===== src/rtl/fifo_pkg.sv =====
// Shared constants and helpers for the flagged synchronous FIFO.
package fifo_pkg;
  localparam int DATA_W_DEF     = 8;
  localparam int DEPTH_LOG2_DEF = 4;

  // Occupancy spans 0..DEPTH inclusive, so it needs one bit beyond the address.
  function automatic int lvl_w(input int depth_log2);
    return depth_log2 + 1;
  endfunction
endpackage


===== src/rtl/fifo_ram.sv =====
// DEPTH x DATA_W storage: one synchronous write port, one asynchronous read port, no reset.
module fifo_ram #(
  parameter int DATA_W = 8,
  parameter int AW     = 4
) (
  input  logic              Clk,
  input  logic              we_i,
  input  logic [AW-1:0]     waddr_i,
  input  logic [DATA_W-1:0] wdata_i,
  input  logic [AW-1:0]     raddr_i,
  output logic [DATA_W-1:0] rdata_o
);
  logic [DATA_W-1:0] mem_q [2**AW];

  always_ff @(posedge Clk) begin
    if (we_i) mem_q[waddr_i] <= wdata_i;
  end

  assign rdata_o = mem_q[raddr_i];
endmodule


===== src/rtl/sync_fifo_flags.sv =====
// Single-clock FIFO with registered occupancy, status flags and sticky error flags.
module sync_fifo_flags
  import fifo_pkg::*;
#(
  parameter int DATA_W     = DATA_W_DEF,
  parameter int DEPTH_LOG2 = DEPTH_LOG2_DEF,
  parameter int FWFT       = 0
) (
  input  logic                  Clk,
  input  logic                  Reset_n,
  input  logic                  flush,
  input  logic                  wr_enable,
  input  logic [DATA_W-1:0]     wr_data,
  input  logic                  rd_enable,
  output logic [DATA_W-1:0]     rd_data,
  output logic                  rd_valid,
  input  logic [DEPTH_LOG2:0]   afull_thresh,
  input  logic [DEPTH_LOG2:0]   aempty_thresh,
  output logic                  full,
  output logic                  empty,
  output logic                  almost_full,
  output logic                  almost_empty,
  output logic                  half,
  output logic [DEPTH_LOG2:0]   level,
  output logic                  overflow,
  output logic                  underflow,
  input  logic                  clr_err
);
  localparam int DEPTH = 2**DEPTH_LOG2;
  localparam int LW    = lvl_w(DEPTH_LOG2);

  logic [LW-1:0]     wr_ptr_q, wr_ptr_d, rd_ptr_q, rd_ptr_d, level_q, level_d;
  logic [DATA_W-1:0] rd_data_q, rd_data_d, ram_rdata;
  logic              rd_valid_q, rd_valid_d, ovf_q, ovf_d, unf_q, unf_d;
  logic              push_ok, pop_ok;

  assign level        = level_q;
  assign full         = (level_q == LW'(DEPTH));
  assign empty        = (level_q == '0);
  assign half         = (level_q >= LW'(DEPTH / 2));
  assign almost_full  = (level_q >= afull_thresh);
  assign almost_empty = (level_q <= aempty_thresh);
  assign overflow     = ovf_q;
  assign underflow    = unf_q;

  // A pop frees the slot the push needs, so a full FIFO still accepts push+pop.
  assign pop_ok  = rd_enable & ~empty;
  assign push_ok = wr_enable & (~full | pop_ok);

  always_comb begin
    wr_ptr_d   = wr_ptr_q;
    rd_ptr_d   = rd_ptr_q;
    level_d    = level_q;
    rd_data_d  = rd_data_q;
    rd_valid_d = 1'b0;
    // Set wins over clear.
    ovf_d      = (ovf_q & ~clr_err) | (wr_enable & ~push_ok);
    unf_d      = (unf_q & ~clr_err) | (rd_enable & empty);
    if (flush) begin
      wr_ptr_d = '0;
      rd_ptr_d = '0;
      level_d  = '0;
    end else begin
      if (push_ok) wr_ptr_d = wr_ptr_q + LW'(1);
      if (pop_ok) begin
        rd_ptr_d   = rd_ptr_q + LW'(1);
        rd_data_d  = ram_rdata;
        rd_valid_d = 1'b1;
      end
      if (push_ok && !pop_ok)      level_d = level_q + LW'(1);
      else if (pop_ok && !push_ok) level_d = level_q - LW'(1);
    end
  end

  always_ff @(posedge Clk) begin
    if (!Reset_n) begin
      wr_ptr_q   <= '0;
      rd_ptr_q   <= '0;
      level_q    <= '0;
      rd_data_q  <= '0;
      rd_valid_q <= 1'b0;
      ovf_q      <= 1'b0;
      unf_q      <= 1'b0;
    end else begin
      wr_ptr_q   <= wr_ptr_d;
      rd_ptr_q   <= rd_ptr_d;
      level_q    <= level_d;
      rd_data_q  <= rd_data_d;
      rd_valid_q <= rd_valid_d;
      ovf_q      <= ovf_d;
      unf_q      <= unf_d;
    end
  end

  fifo_ram #(.DATA_W(DATA_W), .AW(DEPTH_LOG2)) u_ram (
    .Clk     (Clk),
    .we_i    (push_ok & ~flush & Reset_n),
    .waddr_i (wr_ptr_q[DEPTH_LOG2-1:0]),
    .wdata_i (wr_data),
    .raddr_i (rd_ptr_q[DEPTH_LOG2-1:0]),
    .rdata_o (ram_rdata)
  );

  if (FWFT != 0) begin : g_fwft
    assign rd_data  = ram_rdata;
    assign rd_valid = ~empty;
  end else begin : g_reg
    assign rd_data  = rd_data_q;
    assign rd_valid = rd_valid_q;
  end
endmodule


===== config.mk =====
export PLATFORM = asap7
export DESIGN_NAME = sync_fifo_flags
export DESIGN_NICKNAME = d
export VERILOG_FILES = /design/src/rtl/fifo_pkg.sv /design/src/rtl/fifo_ram.sv /design/src/rtl/sync_fifo_flags.sv
export SDC_FILE = /design/constraint.sdc
export NUM_CORES = 1
export LEC_CHECK = 0
export BUFFER_PORTS_ARGS = -buffer_cell BUFx4_ASAP7_75t_R
export CORE_MARGIN = 1
export CORE_UTILIZATION = 35
export CORNER = WC
export DETAILED_ROUTE_END_ITERATION = 10
export PLACE_DENSITY = 0.52
export SLEW_MARGIN = 0
export SYNTH_ARGS = -nofsm -noshare
export SYNTH_HDL_FRONTEND = slang
export SYNTH_SLANG_ARGS = --single-unit

===== constraint.sdc =====
# times in ps, capacitances in fF
create_clock -name Clk -period 470 [get_ports Clk]
set_input_delay 23.5 -clock Clk [delete_from_list [all_inputs] [get_ports Clk]]
set_output_delay 23.5 -clock Clk [all_outputs]
set_load 1 [all_outputs]

======== Word level (Yosys, flattened, before mapping) ========
Memories as Yosys holds them, arrays and structs flattened. A register that Yosys moved wholly into a read port is not among the register bits.
Cells that the tools add are included.
operators by class
  $add $sub $neg .......................... 4
  multiplexer cells ....................... 5
  order comparisons ....................... 3
  equal/unequal tests ..................... 1
  bitwise gates (word level) .............. 17
  reduce and logical (&&, ||, !) cells .... 9
operators with widths
  kind                                                                   number
  5-bit by 1-bit adder with 5-bit output, second input constant          3
  5-bit two-way mux                                                      2
  1-bit AND                                                              8
  1-bit inverter                                                         6
  5-bit == test, second input constant                                   1
  5-bit by 4-bit >= comparator with 1-bit output, second input constant  1
  5-bit >= comparator                                                    1
  5-bit less-or-equal comparator                                         1
  5-bit logical NOT                                                      1
  5-bit by 1-bit subtractor with 5-bit output, second input constant     1
  1-bit logical NOT                                                      3
  1-bit two-way mux                                                      3
  1-bit OR                                                               3
  1-bit logical AND                                                      2
  2-bit AND reduction                                                    1
  2-bit nonzero test                                                     1
  2-bit OR reduction                                                     1
storage, ports and cells
  input port bits ......................... 24
  register bits after elaboration ......... 18
  logic and storage cells ................. 46
  memories kept ........................... 1
  bits in writable memories ............... 128
  output and inout bits ................... 21
memories
  name         depth  bits a word  rd ports  clocked after memory_dff  write ports  RTL line        RTL
  u_ram.mem_q  16     8            1         1                         1            fifo_ram.sv:13  logic [DATA_W-1:0] mem_q [2**AW];

======== Logic depth before layout (Yosys ltp) ========
Gate-level depths: netlist of run 1.
  word-level depth ........................ 9
  mapped depth ............................ 10
  depth with buffers taken out ............ 8

======== Modules after synthesis ========
A second synthesis of run 1 with hierarchy kept.
second synthesis, totals
  cell total of the unflattened synthesis .. 856
  area total of the unflattened synthesis .. 111.931 µm²
modules (own cells, without submodules)
  module           cells each  times used  seq. area each (µm²)  area an instance (µm²)
  fifo_ram         694         1           37.325                91.810
  sync_fifo_flags  162         1           6.998                 20.120

======== Worst setup path after synthesis of run 1 ========
OpenSTA, ideal clock, no wires.
  path kind ............................... register to register
  start point ............................. register level_q[2], in the netlist level[2]
  end point ............................... register level_q[3], in the netlist level[3]
  required time ........................... 441.9 ps
  slack ................................... -30.4 ps
  stages on the path, launching flop included .. 10
  setup time .............................. 28.1 ps
  arrival ................................. 472.3 ps
  clock period less this slack ............ 500.4 ps
  path buffers ............................ 1
  cell sequence ........................... DFFHQNx1 > AND4x2 > AO21x1 > BUFx2 > NOR2x1 > FAx1 > OR4x1 > OA31x2 > XNOR2x2 > AND2x2
between the ends
  word-level cells in the longest chain between the ends .. 8
  elaborated cells on any way between the ends .. 16
  those cells by class .................... add/sub: 2; eq/ne: 1; mux: 2; bitwise: 5; reduce/logical: 6
RTL lines
  element                       RTL line               RTL
  start, declared               sync_fifo_flags.sv:32  logic [LW-1:0] wr_ptr_q, wr_ptr_d, rd_ptr_q, rd_ptr_d, level_q, level_d;
  start signal, assigned        sync_fifo_flags.sv:87  level_q <= level_d;
  5-bit logical NOT             sync_fifo_flags.sv:39  assign empty = (level_q == '0);
  1-bit inverter                sync_fifo_flags.sv:47  assign pop_ok = rd_enable & ~empty;
  1-bit AND                     sync_fifo_flags.sv:47
  1-bit OR                      sync_fifo_flags.sv:48  assign push_ok = wr_enable & (~full | pop_ok);
  1-bit AND                     sync_fifo_flags.sv:48
  1-bit logical NOT             sync_fifo_flags.sv:71  else if (pop_ok && !push_ok) level_d = level_q - LW'(1);
  1-bit logical AND             sync_fifo_flags.sv:71
  2-bit nonzero test (no line)  n/a
Parallel ways exist; a longest one is shown, timed or not. The select of a mux whose other input is x is not followed.
A chain may end at the register's enable or synchronous reset.

======== Final worst setup path of run 1 ========
  start point ............................. register level_q[0], in the netlist level[0]
  end point ............................... output port almost_full
between the ends
  word-level cells in the longest chain between the ends .. 1
RTL lines
  element              RTL line               RTL
  5-bit >= comparator  sync_fifo_flags.sv:41  assign almost_full = (level_q >= afull_thresh);
  end, declared        sync_fifo_flags.sv:21  output logic almost_full,
Every way passes these cells.

==> impl_metrics.toml, run 1 <==
[outcome]
violations = "setup timing"
status = "complete, but fails checks"

[yosys]
ys_types = 31
synth_area_per_cell_um2 = 0.132
synthFlopType = "DFFHQNx1"
yosysWarnings = 1
async_flop_share_pct = 0
synthesis.nets = 851
ys_seq_elements = 152
synth_area_um2 = 109
ys_seq_area_share_pct = 40.5
synthCells = 826

[detailed_routing]
via_per_inst = 7.04
post_drt_wl_per_cell_um = 2.41
ant_nets = 0
route.detailed.drc = 0
highest_layer = "M5"
dr_wl_m3_mm = 1.15
drtPass1Iterations = 4
m4_length_um = 153
drtIter0Drc = 123
wl_m2_mm = 1.13
vias = 7232
wirelength_mm = 2.47

[floorplan]
initial_core_util_pct = 35.4
boundaryPins = 45
fp.coreArea_um2 = 309
rows = 65
die_x_um = 19.7
die_area_um2 = 387
die_h_um = 19.7

[finish]
fillers = 1475
final_common_cell = "DFFHQNx1"
drive_gt1_share_pct = 40.8
area_growth_pct = 12.4
antenna_cells = 0
fin_nets = 909
final_cell_mix = "151 x DFFHQNx1, 139 x NAND2x1, 100 x OA21x2, 68 x AO21x1, 61 x INVx1"
stdcell_count = 1027

[sta]
period_minus_slack_ps = 471
min_period_over_period_pct = 100
max_freq_ghz = 2.13
hold_viol = 0
setup_viol = 1
whs_ps = 14.0
fin_ws_ps = -0.529
fin_skew_ps = 8.64
slew_headroom_pct = 45.9
drv_slew = 0
worst_pin_slew_ps = 173
rsz0062_at_grt = "true"

[global_routing]
grt_pass1_wl_mm = 3.75
grt_start_max_net_pins = 41
grt_overflow = 0
grt_pass1_vias = 6539
gr-usage-all-layers_pct = 7.92

[clock_network]
clock_latency_ps = 127
cts.sinks = 152
clkTransAtPathRegs_ps = 25
numCtsBuffers = 17
cts_buffer_depth = 2
cts_tree = "done"
clockRootBuffer = "BUFx4"
htreeDepth = 4

[power_and_ir_drop]
irDropWorstVdd_mv = 2.09
intPower_mw = 0.553
p_switching_mw = 0.178
p_per_area_mw_per_mm2 = 5960
p_sw_share_pct = 24.3
p_seq_share_pct = 44.9
pwr-share-comb_pct = 11.9
cellLeakagePower_nw = 1710
clockPowerShare_pct = 43.3

[worst_setup_path]
endpoint_kind = "output pin"
crit_type = "reg -> out"
r2r_end = "level[3]"
r2r_cells = 10
worstPathRequired_ps = 447
cp.arrival_ps = 447
rr_startpoint = "level[0]"
cp_max_fo = 2
rrSetupSlack_ps = 0.6
cp-start-kind = "register"

[min_path]
holdCritStartpoint = "wr_enable"
hold_end = "wr_ptr_q[0]"
whs_path_depth = 4
hold_path.class = "in -> reg"

[placed_design]
dp.cells = 964
dp_slack_ps = 19.5
port_buffers = 44
gp_congestion = 0.568
place_hpwl_mm = 1.68

[flow_run]
drv_cap = 0
[per-layer routing]
layer,vias to the layer above,GRT usage [%]
M7,-,0
M4,31,2.06
M6,0,0
M5,0,1.63
M3,253,15.3
M1,2886,-
M2,4062,19.5
[power groups by stage]
stage / Combinational [mW] / Sequential (mW) / Clock [mW]
after floorplan: 0.0649 / 0.339 / 0
final: 0.0870 / 0.328 / 0.317
after CTS: 0.0869 / 0.329 / 0.321
after global routing: 0.0917 / 0.329 / 0.331
after detailed placement: 0.0826 / 0.339 / 0
after global placement: 0.0826 / 0.339 / 0
[synth_stat cells, types with 3 or more instances]
library cell  instances  share of area [%]
DFFHQNx1            152                 41
NAND2x1             139                 11
OA21x2              100                9.3
AO21x1               68                5.4
INVx1                63                2.5
AND2x2               47                3.8
OA211x2              41                4.4
NOR2x1               38                3.0
BUFx2                28                1.9
BUFx3                25                2.0
OR3x1                24                1.9
AOI221x1             16                3.0
BUFx6f               14                1.9
OR4x1                11                1.0
AO221x1               8                1.1
MAJx2                 7               0.84
XNOR2x2               7                1.0
BUFx4f                6               0.64
AND3x1                5               0.40
AND5x2                5                1.3
OR5x1                 4               0.43
BUFx12f               3               0.72
OR2x2                 3               0.24
[cells by family after synthesis]
family / Yosys count / synth area share (%)
AO/OA/AOI/OAI: 241 / 24.2
XOR/XNOR: 7 / 1.03
adder cells (fa/ha/maj): 8 / 1.03
buffers and inverters: 140 / 9.67
flip-flops: 152 / 40.5
AND/OR/NAND/NOR: 278 / 23.5
[per-stage QoR]
step	TNS [ps]	total power, mW	area [um^2]	utilization [%]
after floorplan	-15.6	0.403	109	-
after global placement	0	0.422	114	36.7
after detailed placement	0	0.422	114	36.7
after CTS	-25.7	0.736	122	39.6
after global routing	-89.1	0.751	123	39.8
final	-0.529	0.732	123	39.8
[how the worst max path moves through the flow]
stage | start | endpoint | cells past startpoint
2_1_floorplan | level[2] | level[3] | 9
3_3_place_gp | level[4] | rd_data[2] | 5
3_5_place_dp | level[4] | rd_data[5] | 5
4_1_cts | level[0] | almost_empty | 6
5_1_grt | level[0] | almost_full | 7
6_report | level[0] | almost_full | 7
[worst max-delay path: stages, from the launching register on]
cell and delay (ps):
DFFHQNx1 83, BUFx3 38, AND2x4 27, MAJx2 39, MAJx2 43, MAJx2 44
AOI21x1 19, BUFx4f 27
[registers in the layout, indices dropped and copies added, names as in the netlist]
name	flops
rd_ptr_q	4
overflow	1
wr_ptr_q	4
u_ram.mem_q	128
rd_data	8
underflow	1
rd_valid	1
level	5
[cell type report]
cell class                      instances  area, um^2  area share, %
Multi-Input combinational cell        534        54.6           44.4
Sequential cell                       152        44.4           36.1
Timing Repair Buffer                  115        10.6           8.61
Clock buffer                           22        4.87           3.96
Tap cell                              130        3.79           3.08
Inverter                               64        2.84           2.31
Clock inverter                         10        1.91           1.55
[timing repair]
action,CTS,global route
hold buffers,25,1
endpoints found under the hold margin,140,1
pin swaps,10,13
resized for setup,6,7
endpoints found under the setup margin,2,28
gates cloned,0,0
setup buffers,3,2
Power figures use the tool's default switching activity.
==> inputs of run 2 (changes only) <==
--- a/config.mk
+++ b/config.mk
@@ -10,7 +10,7 @@
 export CORE_UTILIZATION = 35
 export CORNER = WC
 export DETAILED_ROUTE_END_ITERATION = 10
-export PLACE_DENSITY = 0.52
+export PLACE_DENSITY = 0.5
 export SLEW_MARGIN = 0
 export SYNTH_ARGS = -nofsm -noshare
 export SYNTH_HDL_FRONTEND = slang
==> constraint.sdc (replaced) <==
# times in ps, capacitances in fF
create_clock -name Clk -period 600 [get_ports Clk]
set_input_delay 30 -clock Clk [delete_from_list [all_inputs] [get_ports Clk]]
set_output_delay 30 -clock Clk [all_outputs]
set_load 1 [all_outputs]
==> impl_metrics.toml, run 2 (synthesized netlist as in run 1, its figures left out) <==
[worst_setup_path]
endpoint_kind = "output pin"
crit_type = "reg -> out"
r2r_cells = 8
cp-start-kind = "register"
worstPathRequired_ps = 570
r2r_end = "level[3]"
cp_max_fo = 7
rr_startpoint = "level[0]"
rrSetupSlack_ps = 78
cp.arrival_ps = 497

[sta]
slew_headroom_pct = 21.9
period_minus_slack_ps = 527
fin_skew_ps = 7.99
rsz0062_at_grt = "false"
hold_viol = 0
min_period_over_period_pct = 87.8
drv_slew = 0
setup_tns_ps = 0
max_freq_ghz = 1.90
worst_pin_slew_ps = 250
setup_viol = 0

[global_routing]
grt_pass1_wl_mm = 3.55
grt_overflow = 0
grt_pass1_vias = 6386
gr-usage-all-layers_pct = 7.42
grt_start_max_net_pins = 57

[detailed_routing]
route.detailed.drc = 0
drtPass1Iterations = 4
vias = 7106
wirelength_mm = 2.34
drtIter0Drc = 158
via_per_inst = 7.15
post_drt_wl_per_cell_um = 2.35
ant_nets = 0

[min_path]
whs_path_depth = 3
hold_path.class = "in -> reg"
hold_end = "rd_valid"
holdCritStartpoint = "flush"

[floorplan]
die_x_um = 19.7
rows = 65
boundaryPins = 45
die_h_um = 19.7
initial_core_util_pct = 35.4
fp.coreArea_um2 = 309
die_area_um2 = 387

[finish]
largest-register = "u_ram.mem_q"
fin_nets = 876
area_growth_pct = 9.01
fillers = 1463
final_core_util_pct = 38.6
antenna_cells = 0
largest_reg_flops = 128
final_cell_mix = "151 x DFFHQNx1, 139 x NAND2x1, 100 x OA21x2, 68 x AO21x1, 62 x INVx1"
drive_gt1_share_pct = 38.3
final_common_cell = "DFFHQNx1"

[placed_design]
port_buffers = 44
place_hpwl_mm = 1.52
gp_congestion = 0.567

[power_and_ir_drop]
p_per_area_mw_per_mm2 = 4840
p_sw_share_pct = 23.2
clockPowerShare_pct = 44.1
p_seq_share_pct = 44.7
pwr-share-comb_pct = 11.2
intPower_mw = 0.442
cellLeakagePower_nw = 1630
p_switching_mw = 0.134
irDropWorstVdd_mv = 1.61

[clock_network]
cts_buffer_depth = 2
post_cts_resized = 0
numCtsBuffers = 17
cts.sinks = 152
clkTransAtPathRegs_ps = 26
clockRootBuffer = "BUFx4"
clock_latency_ps = 126
cts_tree = "done"
htreeDepth = 4

[outcome]
status = "complete, no violations"

[flow_run]
drv_cap = 0
## run 2: changes by cell type in the layout (fill, tap and decap cells not counted), sizes merged
cell | previous run | this run
BUF | 137 | 106
CKINVDC | 4 | 1
INV | 70 | 71
## run 2: timing repair
action,CTS,global route
endpoints found under the hold margin,140,3
hold buffers,30,1
setup buffers,0,0
## run 2: power by group through the flow
stage               logic, mW  clock network [mW]  registers [mW]
detailed placement     0.0621                   0           0.266
global route           0.0681               0.266           0.259
floorplan              0.0508                   0           0.265
CTS                    0.0653               0.257           0.258
global placement       0.0619                   0           0.266
finish                 0.0646               0.254           0.258
## run 2: how the worst max path moves through the flow
| stage | endpoint | startpoint | slack (ps) | cells after the start |
|---|---|---|---|---|
| after floorplan | level[3] | level[2] | 100 | 9 |
| after global placement | level[3] | level[4] | 90 | 8 |
| after detailed placement | level[3] | level[4] | 83 | 8 |
| after CTS | almost_empty | level[0] | 66 | 6 |
| after global routing | almost_empty | level[0] | 54 | 6 |
| final | almost_empty | level[0] | 73 | 6 |
## run 2: critical path, cell delays in order (launching register included)
cell and delay [ps]:
DFFHQNx1 110, OR2x2 49, MAJx2 43, MAJx2 43, MAJx2 43, MAJx2 42, BUFx4 41
## run 2: metrics by stage
stage	total power [mW]	cells	setup slack [ps]	area [um^2]	hold slack, ps
finish	0.577	994	73.4	119	3.67
global placement	0.328	931	90.1	111	94.5
detailed placement	0.328	931	82.9	111	95.2
CTS	0.581	993	65.9	119	0.334
global route	0.592	994	53.8	119	3.20
floorplan	0.316	826	99.6	109	42.3
## run 2: metal layers
layer | GRT usage (%) | up-vias | part of all wire, % | routed length, um
M3 | 14.5 | 289 | 47 | 1110
M7 | 0 | - | 0 | 0
M5 | 1.67 | 0 | 1.6 | 37
M2 | 18.1 | 3965 | 45 | 1050
M6 | 0 | 0 | 0 | 0
M4 | 1.75 | 32 | 6.1 | 143
M1 | - | 2820 | - | -
## run 2: area by class of cell
type | instances | area, um^2 | share of cell area, %
clock buffer | 24 | 5.38 | 4.51
inverter | 64 | 2.83 | 2.37
tap | 130 | 3.79 | 3.18
timing repair buffer | 82 | 7.39 | 6.20
clock inverter | 8 | 1.01 | 0.844
multi-input combinational | 534 | 54.5 | 45.7
sequential | 152 | 44.4 | 37.2
==> inputs of run 3 (changes only) <==
--- a/config.mk
+++ b/config.mk
@@ -6,11 +6,15 @@
 export NUM_CORES = 1
 export LEC_CHECK = 0
 export BUFFER_PORTS_ARGS = -buffer_cell BUFx4_ASAP7_75t_R
+export CAP_MARGIN = 20
+export CELL_PAD_IN_SITES_DETAIL_PLACEMENT = 1
+export CELL_PAD_IN_SITES_GLOBAL_PLACEMENT = 1
 export CORE_MARGIN = 1
 export CORE_UTILIZATION = 35
 export CORNER = WC
+export CTS_CLUSTER_SIZE = 28
 export DETAILED_ROUTE_END_ITERATION = 10
-export PLACE_DENSITY = 0.5
+export PLACE_DENSITY = 0.59
 export SLEW_MARGIN = 0
 export SYNTH_ARGS = -nofsm -noshare
 export SYNTH_HDL_FRONTEND = slang
==> impl_metrics.toml, run 3 (synthesized netlist as in run 1, its figures left out) <==
[flow_run]
drv_cap = 0

[worst_setup_path]
cp_common_cell = "MAJx2"
cpLargestDelayFamily = "adder cells"
cp_max_fo = 7
crit_chain = "OR2x2 -> MAJx2 -> MAJx2 -> MAJx2 -> MAJx2 -> BUFx4"
cp-start-kind = "register"
cp.arrival_ps = 495
endpoint_kind = "output pin"
max_stage_delay_ps = 108
crit_slowest_cell = "DFFHQNx1"
crit_type = "reg -> out"
worstPathRequired_ps = 570
crit_buf_inv = 1

[global_routing]
grt_overflow = 0
grt_start_max_net_pins = 59
grt_pass1_wl_mm = 3.65
gr-usage-all-layers_pct = 7.59
grt_pass1_vias = 6660

[finish]
fin_area_um2 = 119
largest_reg_flops = 128
antenna_cells = 0
fillers = 1759
area_growth_pct = 9.23
stdcell_count = 989
largest-register = "u_ram.mem_q"
regArea_um2 = 44.4
final_cell_mix = "151 x DFFHQNx1, 139 x NAND2x1, 100 x OA21x2, 68 x AO21x1, 62 x INVx1"
multiInputGateArea_um2 = 54.5
final_core_util_pct = 38.7
drive_gt1_share_pct = 38.0
final_common_cell = "DFFHQNx1"
fin_nets = 871

[clock_network]
cts.sinks = 152
post_cts_resized = 0
clock_latency_ps = 127
cts_tree = "done"
numCtsBuffers = 17
clockRootBuffer = "BUFx4"
htreeDepth = 4
clkTransAtPathRegs_ps = 26
cts_buffer_depth = 2

[sta]
slew_headroom_pct = 23.4
period_minus_slack_ps = 525
max_freq_ghz = 1.91
rsz0062_at_grt = "false"
setup_tns_ps = 0
drv_slew = 0
whs_ps = 10.4
fin_skew_ps = 8.93
hold_viol = 0
setup_viol = 0
worst_pin_slew_ps = 245
min_period_over_period_pct = 87.5

[placed_design]
place_hpwl_mm = 1.57
dp.cells = 930
dpl-instance-area_um2 = 110
port_buffers = 44
gp_congestion = 0.542

[power_and_ir_drop]
p_seq_share_pct = 44.6
pwr-share-comb_pct = 11.1
clockPowerShare_pct = 44.3
irDropWorstVdd_mv = 1.55
p_switching_mw = 0.138
p_per_area_mw_per_mm2 = 4840
p_sw_share_pct = 23.9
cellLeakagePower_nw = 1620
intPower_mw = 0.439

[detailed_routing]
drtIter0Drc = 172
post_drt_wl_per_cell_um = 2.41
via_per_inst = 7.22
wirelength_mm = 2.38
drtPass1Iterations = 4
vias = 7145
ant_nets = 0
route.detailed.drc = 0

[outcome]
status = "complete, no violations"

[min_path]
hold_path.class = "in -> reg"

[floorplan]
fp.coreArea_um2 = 309
rows = 65
die_h_um = 19.7
initial_core_util_pct = 35.4
boundaryPins = 45
die_area_um2 = 387
die_x_um = 19.7
-- run 3: final timing paths --
check,from,end,slack (ps),cells past startpoint
setup / recovery,level[0],almost_empty,75,6
setup reg to reg,level[4],level[3],78,8
hold / removal,flush,rd_valid,10,3
hold reg to reg,u_ram.mem_q[14][6],u_ram.mem_q[14][6],96,2
-- run 3: through the flow --
step                      setup slack [ps]  power (mW)
after detailed placement              79.2       0.328
after CTS                             69.2       0.583
after global placement                85.3       0.328
after global routing                  59.0       0.593
after floorplan                       99.6       0.316
final                                 75.1       0.578
-- run 3: timing repair --
item,4_1_cts,5_1_grt
hold buffers,21,6
endpoints found under the hold margin,140,35
setup buffers,0,0
-- run 3: area by class of cell --
| cell class | count | area share [%] |
|---|---|---|
| Inverter | 64 | 2.37 |
| Timing Repair Buffer | 77 | 5.82 |
| Multi-Input combinational cell | 534 | 45.6 |
| Sequential cell | 152 | 37.1 |
| Clock buffer | 23 | 4.36 |
| Clock inverter | 9 | 1.55 |
| Tap cell | 130 | 3.17 |
-- run 3: metal layers --
metal	vias to the layer above	wire length (um)	track usage, %
M1	2810	-	-
M2	4077	1070	18.1
M3	229	1150	15.4
M4	29	114	1.87
M5	0	42	1.46
M6	0	0	0
M7	-	0	0
-- run 3: worst register-to-register path, stage delays in order, from the launching register on --
cell	delay (ps)
DFFHQNx1	120
NOR2x1	57
AO21x1	69
NOR2x1	37
FAx1	41
OR4x1	62
OA31x2	43
XNOR2x2	43
AND2x2	28
-- run 3: power by group through the flow --
stage | clock [mW] | combinational [mW] | sequential (mW)
floorplan | 0 | 0.0508 | 0.265
global placement | 0 | 0.0616 | 0.266
detailed placement | 0 | 0.0621 | 0.266
CTS | 0.260 | 0.0644 | 0.258
global route | 0.267 | 0.0676 | 0.258
finish | 0.256 | 0.0641 | 0.258
